## src/rtl/mips_cpu_pkg.sv

```systemverilog
// Shared definitions for the multi-cycle MIPS control path.
// Contents: FSM state enum, instruction class enum, alu_control codes,
// opcode/funct constants and alu_b_sel encodings.
package mips_cpu_pkg;

  typedef enum logic [2:0] {
    ST_FETCH  = 3'd0,
    ST_DECODE = 3'd1,
    ST_EXEC   = 3'd2,
    ST_MEM    = 3'd3,
    ST_WB     = 3'd4,
    ST_HALT   = 3'd5
  } state_e;

  typedef enum logic [2:0] {
    CLS_NOP = 3'd0,
    CLS_ALU = 3'd1,
    CLS_LW  = 3'd2,
    CLS_SW  = 3'd3,
    CLS_BEQ = 3'd4,
    CLS_BNE = 3'd5,
    CLS_J   = 3'd6,
    CLS_JR  = 3'd7
  } instr_class_e;

  // ALU operation codes
  localparam logic [3:0] ALU_AND   = 4'b0000;
  localparam logic [3:0] ALU_OR    = 4'b0001;
  localparam logic [3:0] ALU_XOR   = 4'b0010;
  localparam logic [3:0] ALU_LUI   = 4'b0011;
  localparam logic [3:0] ALU_ADD   = 4'b0100;
  localparam logic [3:0] ALU_SUB   = 4'b0101;
  localparam logic [3:0] ALU_SLTU  = 4'b0110;
  localparam logic [3:0] ALU_PASSA = 4'b0111;
  localparam logic [3:0] ALU_SLL   = 4'b1000;
  localparam logic [3:0] ALU_SRL   = 4'b1001;
  localparam logic [3:0] ALU_SLLV  = 4'b1010;
  localparam logic [3:0] ALU_SRLV  = 4'b1011;
  localparam logic [3:0] ALU_SRA   = 4'b1100;
  localparam logic [3:0] ALU_SRAV  = 4'b1101;
  localparam logic [3:0] ALU_SLT   = 4'b1110;

  // Opcodes
  localparam logic [5:0] OP_RTYPE = 6'h00;
  localparam logic [5:0] OP_J     = 6'h02;
  localparam logic [5:0] OP_BEQ   = 6'h04;
  localparam logic [5:0] OP_BNE   = 6'h05;
  localparam logic [5:0] OP_ADDIU = 6'h09;
  localparam logic [5:0] OP_SLTI  = 6'h0A;
  localparam logic [5:0] OP_SLTIU = 6'h0B;
  localparam logic [5:0] OP_ANDI  = 6'h0C;
  localparam logic [5:0] OP_ORI   = 6'h0D;
  localparam logic [5:0] OP_XORI  = 6'h0E;
  localparam logic [5:0] OP_LUI   = 6'h0F;
  localparam logic [5:0] OP_LW    = 6'h23;
  localparam logic [5:0] OP_SW    = 6'h2B;

  // R-type funct codes
  localparam logic [5:0] FN_SLL  = 6'h00;
  localparam logic [5:0] FN_SRL  = 6'h02;
  localparam logic [5:0] FN_SRA  = 6'h03;
  localparam logic [5:0] FN_SLLV = 6'h04;
  localparam logic [5:0] FN_SRLV = 6'h06;
  localparam logic [5:0] FN_SRAV = 6'h07;
  localparam logic [5:0] FN_JR   = 6'h08;
  localparam logic [5:0] FN_ADDU = 6'h21;
  localparam logic [5:0] FN_SUBU = 6'h23;
  localparam logic [5:0] FN_AND  = 6'h24;
  localparam logic [5:0] FN_OR   = 6'h25;
  localparam logic [5:0] FN_XOR  = 6'h26;
  localparam logic [5:0] FN_SLT  = 6'h2A;
  localparam logic [5:0] FN_SLTU = 6'h2B;

  // ALU B operand select
  localparam logic [1:0] BSEL_RT   = 2'b00;
  localparam logic [1:0] BSEL_SIMM = 2'b01;
  localparam logic [1:0] BSEL_ZIMM = 2'b10;

endpackage

```

## src/rtl/mips_cpu_decode.sv

```systemverilog
// Combinational instruction decoder.
// Ports: instr_i (instruction register) -> alu_control_o, alu_b_sel_o,
// reg_dst_o (1 = rd), wb_sel_o (1 = memory data), instr_class_o.
// Unknown opcodes/functs decode to CLS_NOP with every field zero.
module mips_cpu_decode
  import mips_cpu_pkg::*;
(
  input  logic [31:0]  instr_i,
  output logic [3:0]   alu_control_o,
  output logic [1:0]   alu_b_sel_o,
  output logic         reg_dst_o,
  output logic         wb_sel_o,
  output instr_class_e instr_class_o
);

  logic [5:0] opcode;
  logic [5:0] funct;
  logic       unused_instr_bits;

  assign opcode = instr_i[31:26];
  assign funct  = instr_i[5:0];
  // Register/immediate fields belong to the datapath.
  assign unused_instr_bits = ^instr_i[25:6];

  always_comb begin
    alu_control_o = ALU_AND;
    alu_b_sel_o   = BSEL_RT;
    reg_dst_o     = 1'b0;
    wb_sel_o      = 1'b0;
    instr_class_o = CLS_NOP;
    case (opcode)
      OP_RTYPE: begin
        instr_class_o = CLS_ALU;
        reg_dst_o     = 1'b1;
        case (funct)
          FN_ADDU: alu_control_o = ALU_ADD;
          FN_SUBU: alu_control_o = ALU_SUB;
          FN_AND:  alu_control_o = ALU_AND;
          FN_OR:   alu_control_o = ALU_OR;
          FN_XOR:  alu_control_o = ALU_XOR;
          FN_SLT:  alu_control_o = ALU_SLT;
          FN_SLTU: alu_control_o = ALU_SLTU;
          FN_SLL:  alu_control_o = ALU_SLL;
          FN_SRL:  alu_control_o = ALU_SRL;
          FN_SRA:  alu_control_o = ALU_SRA;
          FN_SLLV: alu_control_o = ALU_SLLV;
          FN_SRLV: alu_control_o = ALU_SRLV;
          FN_SRAV: alu_control_o = ALU_SRAV;
          FN_JR: begin
            // rs passes through the ALU so it can feed the target register
            alu_control_o = ALU_PASSA;
            instr_class_o = CLS_JR;
            reg_dst_o     = 1'b0;
          end
          default: begin
            instr_class_o = CLS_NOP;
            reg_dst_o     = 1'b0;
          end
        endcase
      end
      OP_ADDIU: begin alu_control_o = ALU_ADD;  alu_b_sel_o = BSEL_SIMM; instr_class_o = CLS_ALU; end
      OP_SLTI:  begin alu_control_o = ALU_SLT;  alu_b_sel_o = BSEL_SIMM; instr_class_o = CLS_ALU; end
      OP_SLTIU: begin alu_control_o = ALU_SLTU; alu_b_sel_o = BSEL_SIMM; instr_class_o = CLS_ALU; end
      OP_ANDI:  begin alu_control_o = ALU_AND;  alu_b_sel_o = BSEL_ZIMM; instr_class_o = CLS_ALU; end
      OP_ORI:   begin alu_control_o = ALU_OR;   alu_b_sel_o = BSEL_ZIMM; instr_class_o = CLS_ALU; end
      OP_XORI:  begin alu_control_o = ALU_XOR;  alu_b_sel_o = BSEL_ZIMM; instr_class_o = CLS_ALU; end
      OP_LUI:   begin alu_control_o = ALU_LUI;  alu_b_sel_o = BSEL_ZIMM; instr_class_o = CLS_ALU; end
      OP_LW: begin
        alu_control_o = ALU_ADD;
        alu_b_sel_o   = BSEL_SIMM;
        wb_sel_o      = 1'b1;
        instr_class_o = CLS_LW;
      end
      OP_SW:  begin alu_control_o = ALU_ADD; alu_b_sel_o = BSEL_SIMM; instr_class_o = CLS_SW; end
      // Branches compare rs - rt; alu_zero is read back in WB
      OP_BEQ: begin alu_control_o = ALU_SUB; instr_class_o = CLS_BEQ; end
      OP_BNE: begin alu_control_o = ALU_SUB; instr_class_o = CLS_BNE; end
      OP_J:   instr_class_o = CLS_J;
      default: ;
    endcase
  end

endmodule

```

## src/rtl/mips_cpu_control_fsm.sv

```systemverilog
// Multi-cycle control sequencer: FETCH -> DECODE -> EXEC -> (MEM) -> WB.
// Inputs: clk, reset (sync, active-high), instr, alu_zero, reg_a_zero,
// waitrequest. Outputs: memory strobes/address select, ir_write, ALU
// control and B select, register-file write controls, PC update controls,
// target_write and active. Branches/jumps have one delay slot; JR to
// address 0 halts after the delay slot retires.
module mips_cpu_control_fsm
  import mips_cpu_pkg::*;
(
  input  logic        clk,
  input  logic        reset,
  input  logic [31:0] instr,
  input  logic        alu_zero,
  input  logic        reg_a_zero,
  input  logic        waitrequest,
  output logic        mem_read,
  output logic        mem_write,
  output logic        addr_sel,
  output logic        ir_write,
  output logic [3:0]  alu_control,
  output logic [1:0]  alu_b_sel,
  output logic        reg_write,
  output logic        reg_dst,
  output logic        wb_sel,
  output logic        pc_write,
  output logic        pc_src,
  output logic        target_write,
  output logic        active
);

  state_e       state_q, state_d;
  logic         branch_pending_q, branch_pending_d;
  logic         halt_pending_q, halt_pending_d;
  // Low from the edge that samples reset until the edge after release, so
  // strobes drop one edge after reset rises and nothing moves while held.
  logic         run_q;

  logic [3:0]   dec_alu_control;
  logic [1:0]   dec_alu_b_sel;
  logic         dec_reg_dst;
  logic         dec_wb_sel;
  instr_class_e dec_class;

  mips_cpu_decode u_decode (
    .instr_i       (instr),
    .alu_control_o (dec_alu_control),
    .alu_b_sel_o   (dec_alu_b_sel),
    .reg_dst_o     (dec_reg_dst),
    .wb_sel_o      (dec_wb_sel),
    .instr_class_o (dec_class)
  );

  always_ff @(posedge clk) begin
    if (reset) begin
      state_q          <= ST_FETCH;
      branch_pending_q <= 1'b0;
      halt_pending_q   <= 1'b0;
      run_q            <= 1'b0;
    end else begin
      state_q          <= state_d;
      branch_pending_q <= branch_pending_d;
      halt_pending_q   <= halt_pending_d;
      run_q            <= 1'b1;
    end
  end

  always_comb begin
    state_d          = state_q;
    branch_pending_d = branch_pending_q;
    halt_pending_d   = halt_pending_q;
    mem_read         = 1'b0;
    mem_write        = 1'b0;
    addr_sel         = 1'b0;
    ir_write         = 1'b0;
    alu_control      = ALU_AND;
    alu_b_sel        = BSEL_RT;
    reg_write        = 1'b0;
    reg_dst          = 1'b0;
    wb_sel           = 1'b0;
    pc_write         = 1'b0;
    pc_src           = 1'b0;
    target_write     = 1'b0;
    active           = (state_q != ST_HALT);

    if (run_q) begin
      case (state_q)
        ST_FETCH: begin
          mem_read = 1'b1;
          if (!waitrequest) begin
            // The fetch address was the old PC, so a pending target lands
            // here while the delay-slot instruction is being latched.
            ir_write         = 1'b1;
            pc_write         = 1'b1;
            pc_src           = branch_pending_q;
            branch_pending_d = 1'b0;
            state_d          = ST_DECODE;
          end
        end
        ST_DECODE: state_d = ST_EXEC;
        ST_EXEC: begin
          alu_control = dec_alu_control;
          alu_b_sel   = dec_alu_b_sel;
          state_d     = (dec_class == CLS_LW || dec_class == CLS_SW) ? ST_MEM : ST_WB;
        end
        ST_MEM: begin
          addr_sel = 1'b1;
          if (dec_class == CLS_LW) mem_read = 1'b1;
          else                     mem_write = 1'b1;
          if (!waitrequest) begin
            // A store retires here, so it also honours a pending halt
            if (dec_class == CLS_LW) state_d = ST_WB;
            else                     state_d = halt_pending_q ? ST_HALT : ST_FETCH;
          end
        end
        ST_WB: begin
          reg_dst = dec_reg_dst;
          wb_sel  = dec_wb_sel;
          case (dec_class)
            CLS_ALU, CLS_LW: reg_write = 1'b1;
            CLS_BEQ: if (alu_zero)  begin target_write = 1'b1; branch_pending_d = 1'b1; end
            CLS_BNE: if (!alu_zero) begin target_write = 1'b1; branch_pending_d = 1'b1; end
            CLS_J:   begin target_write = 1'b1; branch_pending_d = 1'b1; end
            CLS_JR: begin
              if (reg_a_zero) halt_pending_d = 1'b1;
              else begin target_write = 1'b1; branch_pending_d = 1'b1; end
            end
            default: ;
          endcase
          // halt_pending_q is only already set when this is the delay slot
          state_d = halt_pending_q ? ST_HALT : ST_FETCH;
        end
        ST_HALT: ;
        default: state_d = ST_FETCH;
      endcase
    end
  end

endmodule

```

## config.mk

```make
export PLATFORM = ihp-sg13g2
export DESIGN_NAME = mips_cpu_control_fsm
export DESIGN_NICKNAME = d
export VERILOG_FILES = /design/src/rtl/mips_cpu_pkg.sv /design/src/rtl/mips_cpu_decode.sv /design/src/rtl/mips_cpu_control_fsm.sv
export SDC_FILE = /design/constraint.sdc
export NUM_CORES = 1
export LEC_CHECK = 0
export ABC_AREA = 1
export BUFFER_PORTS_ARGS = -buffer_cell sg13g2_buf_4
export CORE_MARGIN = 18
export CORE_UTILIZATION = 44
export DETAILED_ROUTE_END_ITERATION = 7
export GPL_ROUTABILITY_DRIVEN = 0
export PLACE_DENSITY = 0.88
export SLEW_MARGIN = 20
export SYNTH_ARGS = -nofsm -noshare
export SYNTH_HDL_FRONTEND = slang
export SYNTH_SLANG_ARGS = --single-unit
export TNS_END_PERCENT = 50
```

## constraint.sdc

```tcl
create_clock -name clk -period 0.82 [get_ports clk]
set_input_delay 0.123 -clock clk [delete_from_list [all_inputs] [get_ports clk]]
set_output_delay 0.123 -clock clk [all_outputs]
set_load 0.01 [all_outputs]
```

# Word-level counts from Yosys, hierarchy flattened
# Index checks and enable logic that the tools add are counted.
# Widths: inputs -> output; s select.
# classes
eq_ne	44
n_bitwise	1
mux	52
n_reduce_logical	15
# ops
operator	count
$eq 6x6->1 const B	9
$pmux 4 s13	1
$eq 6x4->1 const B	8
$mux 1	33
$pmux 4 s8	1
$eq 6x3->1 const B	5
$pmux 3 s7	1
$eq 3x3->1 const B	6
$eq 6x2->1 const B	3
$pmux 3 s6	1
$mux 3	5
$reduce_or 13->1	1
$eq 3x2->1 const B	4
$logic_not 6->1	2
$ne 3x3->1 const B	4
$mux 4	2
$pmux 1 s4	2
$reduce_and 4->1	2
$reduce_and 7->1	1
$reduce_or 7->1	1
$eq 3x1->1 const B	2
$pmux 3 s2	1
$ne 5x2->1 const B	1
$reduce_or 5->1	1
other kinds (11)	15
# totals
out_inout_bits	17
wordCells	116
in_bits	37
ff_bits	6

# Longest topological paths before layout
# Gate-level depths: netlist (run 1).
# logic_depth
depth_word	9
ltp_mapped	10
mapped_depth_nobuf	10

# Cells and area by module
# Synthesis (run 1) repeated with hierarchy kept, for this count alone.
# hier_totals
cells_unflattened	188
area_unflattened_um2	1819.8
# by_module_without_submodules
mod	instances	area_each_um2	cells_per_inst
mips_cpu_control_fsm	1	1026.9	96
mips_cpu_decode	1	792.9	92

# Least setup slack after synthesis (run 1)
# No wires, ideal clock.
# synth_path
kind	register to output
from	reg state_q[0]
to	out reg_write
stages_incl_launch_ff	10
setup_slack_ns	-0.081
arrival_time_ns	0.778
cell_sequence	dfrbpq_1 > inv_1 > nand2_1 > nor2_2 > inv_1 > nor2_1 > inv_1 > nor2_1 > inv_1 > nand2_1
# synth_via
elab_chain_len	3
# synth_lines
element	line	rtl
from (decl)	mips_cpu_control_fsm.sv:31	state_e state_q, state_d;
from (signal assigned)	mips_cpu_control_fsm.sv:60	state_q <= state_d;
$eq 3x3->1	mips_cpu_control_fsm.sv:86	case (state_q)
$mux 1	mips_cpu_control_fsm.sv:86	
$mux 1	mips_cpu_control_fsm.sv:85	if (run_q) begin
to (decl)	mips_cpu_control_fsm.sv:22	output logic reg_write,
# Every way passes these cells.

# Final worst setup path (run 1)
# layout_path
from	in instr[4]
to	out reg_write
# layout_via
elab_chain_len	9
# layout_lines
element	line	rtl
from (decl)	mips_cpu_control_fsm.sv:12	input logic [31:0] instr,
$eq 6x6->1, or another cell as far along	mips_cpu_decode.sv:35	case (funct)
$reduce_or 13->1 (no source line)	n/a	
$pmux 3 s2 (*)	mips_cpu_decode.sv:35	
$pmux 3 s7 (*)	mips_cpu_decode.sv:31	case (opcode)
$eq 3x2->1 or $eq 3x1->1 (tied branches)	mips_cpu_control_fsm.sv:118	case (dec_class)
$reduce_or 2->1 (*)	mips_cpu_control_fsm.sv:118	
$mux 1 (*)	mips_cpu_control_fsm.sv:118	
$mux 1 (*)	mips_cpu_control_fsm.sv:86	
$mux 1 (*)	mips_cpu_control_fsm.sv:85	
# Mark *: on every way between the ends. The rest lies on a longest branch, timed or not.

==> results of run 1 <==
## report_power, final
group	total, uW	switching [uW]	internal, uW
clock	145	73.1	72.0
sequential	448	17.1	431
combinational	504	265	238
total	1100	356	741
## cell type report
| cell class | instances | area, um^2 | share of cell area (%) |
|---|---|---|---|
| multi-input cells | 135 | 1348 | 42.48 |
| repair buffers | 116 | 1228 | 38.71 |
| flip-flops and latches | 6 | 297.6 | 9.377 |
| inverters | 35 | 228.6 | 7.204 |
| tie cells | 6 | 43.55 | 1.372 |
| clock buffers | 3 | 27.22 | 0.8576 |
## cells in the final DEF (no fill, tap or decap)
cell	instances
dfrbpq_2	2
nor4_2	1
buf_8	7
buf_4	25
buf_1	74
nand4_1	2
nor2b_1	3
nor2b_2	3
inv_1	22
nand2_2	11
nor3_2	4
tiehi	6
dfrbpq_1	4
buf_2	11
nor2_2	22
o21ai_1	13
nand3b_1	1
buf_16	2
a21oi_2	10
a22oi_1	2
inv_2	9
nor3_1	5
nand2_1	22
a21oi_1	5
nor2_1	10
inv_4	4
nand3_1	20
and3_1	1
## routing by layer
layer | share of wire [%] | global-route usage [%] | up-vias
Metal3 | 39 | 10.29 | 105
Metal2 | 52 | 21.35 | 780
Metal5 | 0 | 0 | -
Metal4 | 9.2 | 0.2604 | 0
Metal1 | - | - | 819
## worst min-delay path by stage
| stage | startpoint | endpoint | cells after the start |
|---|---|---|---|
| floorplan | reset | halt_pending_q | 1 |
| global placement | reset | halt_pending_q | 2 |
| detailed placement | reset | halt_pending_q | 2 |
| CTS | reset | halt_pending_q | 2 |
| global route | reset | halt_pending_q | 2 |
| finish | reset | halt_pending_q | 2 |
## repair_timing
action / in CTS / in global routing
endpoints found under the setup margin: 21 / 22
setup buffers: 12 / 15
pin swaps: 11 / 17
gates resized for setup: 28 / 30
## worst reg2reg max path, stage delays in order, from the launching register on
cell,delay (ps)
dfrbpq_1,210
buf_2,90
nand3_1,100
buf_1,100
buf_2,80
o21ai_1,100
nor2_2,80
buf_2,100
o21ai_1,100
a21oi_2,50
## sequential cells by signal, summed over array words and instances, names as in the netlist
signal,count
branch_pending_q,1
state_q,3
run_q,1
halt_pending_q,1
## per-stage QoR
step                util [%]  instance area, um^2  power (uW)  TNS, ps  setup slack, ps
detailed placement     70.98                 2658       825.5    -2781           -278.6
finish                 84.74                 3173        1097    -5413           -341.2
CTS                    78.10                 2925        1010    -3738           -251.9
global route           84.74                 3173        1155    -6864           -403.1
global placement       70.98                 2658       816.5    -2441           -204.9
floorplan                  -                 1758       633.2   -16.49           -15.56
## cells by family after synthesis
| family | Yosys count | synth area share, % |
|---|---|---|
| simple gates | 105 | 53.20 |
| buf+inv | 36 | 12.58 |
| compound gates | 30 | 16.52 |
| flops | 6 | 17.27 |
| other cells | 1 | 0.4265 |
==> impl_metrics.json, run 1 <==
{
  "finalWirelength_um": 6148,
  "clock_path_buffers": 2,
  "start_kind": "primary input",
  "place.port_buffers": 33,
  "grt_pass1_wl_um": 8294,
  "start_util_pct": 45.45,
  "wl_metal4_um": 568,
  "io_pins": 54,
  "cts_buffers": 3,
  "wl_metal2_um": 3173,
  "grt_pass1_vias": 1423,
  "dr_wl_metal3_um": 2406,
  "drive_above_1_share_pct": 36.88,
  "track_usage_pct": 7.597,
  "hold_buffers": 0,
  "clkSinkCount": 6,
  "worst_ep_arrival_time_ps": 1040,
  "grt.overflow.total": 0,
  "h-tree-depth": 1,
  "crit_path_end_kind": "output port",
  "final.period_utilization_pct": 141.6,
  "violations": "negative setup slack",
  "cp_max_fo": 4,
  "fanout_violations": 0,
  "synth_top_area_cell": "dfrbpq_1",
  "hold_path.class": "in -> reg",
  "maxCapViolations": 0,
  "vias": 1704,
  "layout.cells.non_filler": 301,
  "ir_worst_vdd_mv": 6.161,
  "detail-route-antenna-nets": 0,
  "antenna_found_initial": 0,
  "ys_ff_latch": 6,
  "netlist_instances": 178,
  "p_per_area_nw_per_um2": 345.5,
  "reg2reg_setup_slack_ps": -310,
  "critical_path.max_stage_delay_ps": 170,
  "fp.dieW_um": 98.20,
  "taps": 0,
  "synth_top_area_share_pct": 17.27,
  "worstRegToRegCells": 9,
  "status": "complete, but fails checks",
  "place_hpwl_um": 3721,
  "crit_path_start": "instr[4]",
  "route.detailed.drc": 0,
  "yosysSeqAreaShare_pct": 17.27,
  "r2r_start": "state_q[1]",
  "crit_slowest_cell": "nand3_1",
  "mappedNetlistArea_um2": 1702,
  "first_pass_iters": 4,
  "placementRows": 16,
  "place_inst": 273,
  "crit_required_ps": 700,
  "clk_root_buffer_cell": "buf_2",
  "clock_latency_ps": 150,
  "die_area_um2": 9642,
  "setup_slack_ps": -341.2,
  "yosys_warnings": 1,
  "r2r_end": "state_q[1]",
  "synthFlopType": "dfrbpq_1",
  "synth.area.top_cells": "dfrbpq_1, nand2_1, nand3_1",
  "wire_per_inst_um": 20.43,
  "cp-endpoint": "reg_write",
  "slew_headroom_pct": 93.05,
  "syn_area_per_cell_um2": 9.561,
  "cts.clk_slew.worst_paths_ps": 40,
  "rsz0062_at_grt": "yes",
  "nets": 340,
  "nFillCells": 134,
  "yosys.cell_types.count": 23,
  "final-max-slew-violation-count": 0,
  "coreArea_um2": 3745,
  "path_common_cell": "nand2_2",
  "finClkSkew_ps": 11.55,
  "fin_hold_ws_ps": 110.5,
  "grt_max_degree": 7,
  "die_h_um": 98.20,
  "routed_via_density": 5.661,
  "synth_commonest_cells": "nand2_1, inv_1, nor2_1",
  "finalHoldViolations": 0,
  "area_growth_pct": 86.46,
  "setup_viol": 22,
  "critPathBufInv": 4,
  "crit_family": "simple AND/OR/NAND/NOR gates",
  "tritoncts": "built",
  "drt_iter0_drc": 104,
  "power.leakage_uw": 0.06899,
  "tightest_slew_ps": 174.3,
  "fmax_mhz": 861.2,
  "period_needed_ps": 1161,
  "diodes": 0,
  "yosysMostFrequentCell": "nand2_1",
  "critPathKind": "in -> out",
  "crit_chain": "buf_16 -> nor2_2 -> nand3_1 -> nor2b_2 -> nand2_2 -> inv_4 -> buf_1 -> nor4_2 -> nand2_2 -> nand2_1 -> buf_4",
  "cp_num_cells": 11
}
(Power assumes the default switching activity.)
==> run 2: changes to the inputs <==
--- a/config.mk
+++ b/config.mk
@@ -7,11 +7,11 @@
 export LEC_CHECK = 0
 export ABC_AREA = 1
 export BUFFER_PORTS_ARGS = -buffer_cell sg13g2_buf_4
-export CORE_MARGIN = 18
-export CORE_UTILIZATION = 44
+export CORE_AREA = 18 18 81 84
 export DETAILED_ROUTE_END_ITERATION = 7
+export DIE_AREA = 0 0 99 102
 export GPL_ROUTABILITY_DRIVEN = 0
-export PLACE_DENSITY = 0.88
+export PLACE_DENSITY = 0.84
 export SLEW_MARGIN = 20
 export SYNTH_ARGS = -nofsm -noshare
 export SYNTH_HDL_FRONTEND = slang
==> constraint.sdc (replaced) <==
create_clock -name clk -period 1.1 [get_ports clk]
set_input_delay 0.165 -clock clk [delete_from_list [all_inputs] [get_ports clk]]
set_output_delay 0.165 -clock clk [all_outputs]
set_load 0.01 [all_outputs]
==> run 2 against run 1 <==
Effect of this change: count of clock-buffer cells in the layout unchanged; global-route usage shrank 1.3 points; routed wire length down 17%; critical path depth grew 2; register-to-register slack improved by 300 ps; first-iteration DRC count down 8.7%; the run still ends with negative setup slack unresolved; critical endpoint unchanged; highest routed layer is now Metal5; final cell count fell by 13%; worst hold slack better by 41 ps.
==> impl_metrics.json, run 2 (same netlist as run 1, synthesis figures left out) <==
{
  "critPathKind": "in -> out",
  "hold_buffers": 0,
  "hold_path.class": "in -> reg",
  "postLayoutCoreUtil_pct": 71.04,
  "critical_path.max_stage_delay_ps": 110,
  "setup_slack_ps": -96.22,
  "cts.clk_slew.worst_paths_ps": 40,
  "maxCapViolations": 0,
  "dr_wl_metal3_um": 1788,
  "fp.dieW_um": 99,
  "crit_chain": "buf_16 -> inv_8 -> nor2_2 -> buf_1 -> nand2_2 -> nor2_2 -> nor2_2 -> nand3_1 -> nand2_2 -> nand2_2 -> nand2_2 -> nand2_2 -> buf_8",
  "drive_above_1_share_pct": 38.78,
  "final.period_utilization_pct": 108.7,
  "cp_max_fo": 5,
  "area_growth_pct": 67.38,
  "crit_family": "simple AND/OR/NAND/NOR gates",
  "violations": "negative setup slack",
  "fin_area_um2": 2849,
  "grt_pass1_wl_um": 7444,
  "clock_path_buffers": 2,
  "p_per_area_nw_per_um2": 276.4,
  "fanout_violations": 0,
  "path_common_cell": "nand2_2",
  "antenna_found_initial": 0,
  "coreArea_um2": 4010,
  "detail-route-antenna-nets": 0,
  "track_usage_pct": 6.289,
  "grt_pass1_vias": 1317,
  "die_h_um": 102,
  "layout_common_cells": "buf_1, buf_4, inv_1",
  "drt_iter0_drc": 95,
  "first_pass_iters": 4,
  "die_area_um2": 10100,
  "start_kind": "primary input",
  "worst_ep_arrival_time_ps": 1030,
  "crit_required_ps": 940,
  "dpl-instance-area_um2": 2326,
  "tightest_slew_ps": 180.1,
  "cts_buffers": 3,
  "tritoncts": "built",
  "wire_per_inst_um": 19.32,
  "taps": 0,
  "top_register": "state_q",
  "grt_max_degree": 8,
  "period_needed_ps": 1196,
  "finalHoldViolations": 0,
  "nFillCells": 205,
  "clk_root_buffer_cell": "buf_2",
  "largest_reg_flops": 3,
  "grt.overflow.total": 0,
  "ir_worst_vdd_mv": 5.200,
  "vias": 1445,
  "h-tree-depth": 1,
  "power.leakage_uw": 0.09548,
  "place_hpwl_um": 3298,
  "io_pins": 54,
  "critPathBufInv": 4,
  "setup_viol": 10,
  "wl_metal4_um": 372,
  "rsz0062_at_grt": "yes",
  "start_util_pct": 42.44,
  "layout_commonest_cell": "buf_1",
  "crit_path_end_kind": "output port",
  "clkSinkCount": 6,
  "route.detailed.drc": 0,
  "crit_slowest_cell": "buf_1",
  "finalWirelength_um": 5082,
  "finClkSkew_ps": 1.841,
  "nets": 302,
  "dr.max_layer_used": "Metal5",
  "status": "complete, but fails checks",
  "diodes": 0,
  "placementRows": 17,
  "clock_latency_ps": 140,
  "wl_metal2_um": 2920,
  "final-max-slew-violation-count": 0,
  "place.port_buffers": 33,
  "fmax_mhz": 836.0,
  "slew_headroom_pct": 92.82,
  "routed_via_density": 5.494
}
## run 2: changes by cell type in the layout (fill, tap and decap cells not counted), sizes merged
cell | previous run | this run
buf | 119 | 81
## run 2: final cells by class
type / instances / area [um^2] / share of cell area, %
Multi-Input combinational cell: 135 / 1335 / 46.88
Timing Repair Buffer: 78 / 909.0 / 31.91
Sequential cell: 6 / 299.4 / 10.51
Inverter: 35 / 234.1 / 8.217
Tie cell: 6 / 43.55 / 1.529
Clock buffer: 3 / 27.22 / 0.9554
## run 2: path summary, 6_finish.rpt
check                   startpoint  slack [ps]               end  cells after the start
setup / recovery          instr[5]        -100         reg_write                     13
hold / removal               reset         150    halt_pending_q                      2
setup reg to reg        state_q[0]         -10  branch_pending_q                     12
hold reg to reg   branch_pending_q         310  branch_pending_q                      2
## run 2: repair_timing
action / 4_1_cts / 5_1_grt
pin swaps: 15 / 26
endpoints found under the setup margin: 11 / 19
setup buffers: 23 / 10
gates resized for setup: 15 / 40
endpoints found under the hold margin: 0 / 0
## run 2: through the flow
step | total power [uW] | setup TNS [ps] | instances | setup slack (ps) | hold slack (ps)
after floorplan | 464.2 | 0 | 183 | 156.7 | 217.7
after global placement | 561.0 | -133.7 | 231 | -68.09 | 291.6
after detailed placement | 564.7 | -204.4 | 231 | -82.34 | 298.6
after CTS | 708.1 | -79.03 | 256 | -21.82 | 151.4
after global routing | 830.2 | -1610 | 263 | -179.4 | 151.2
final | 787.4 | -430.2 | 263 | -96.22 | 151.0
## run 2: power breakdown
part / total (uW) / switching (uW) / internal, uW
Clock: 96.5 / 43.1 / 53.4
Combinational: 356 / 186 / 170
Sequential: 335 / 12.6 / 323
## run 2: metal layers
metal,vias to the layer above,global-route usage (%)
Metal2,639,18.52
Metal4,2,0
Metal1,744,-
Metal5,-,0
Metal3,60,7.767
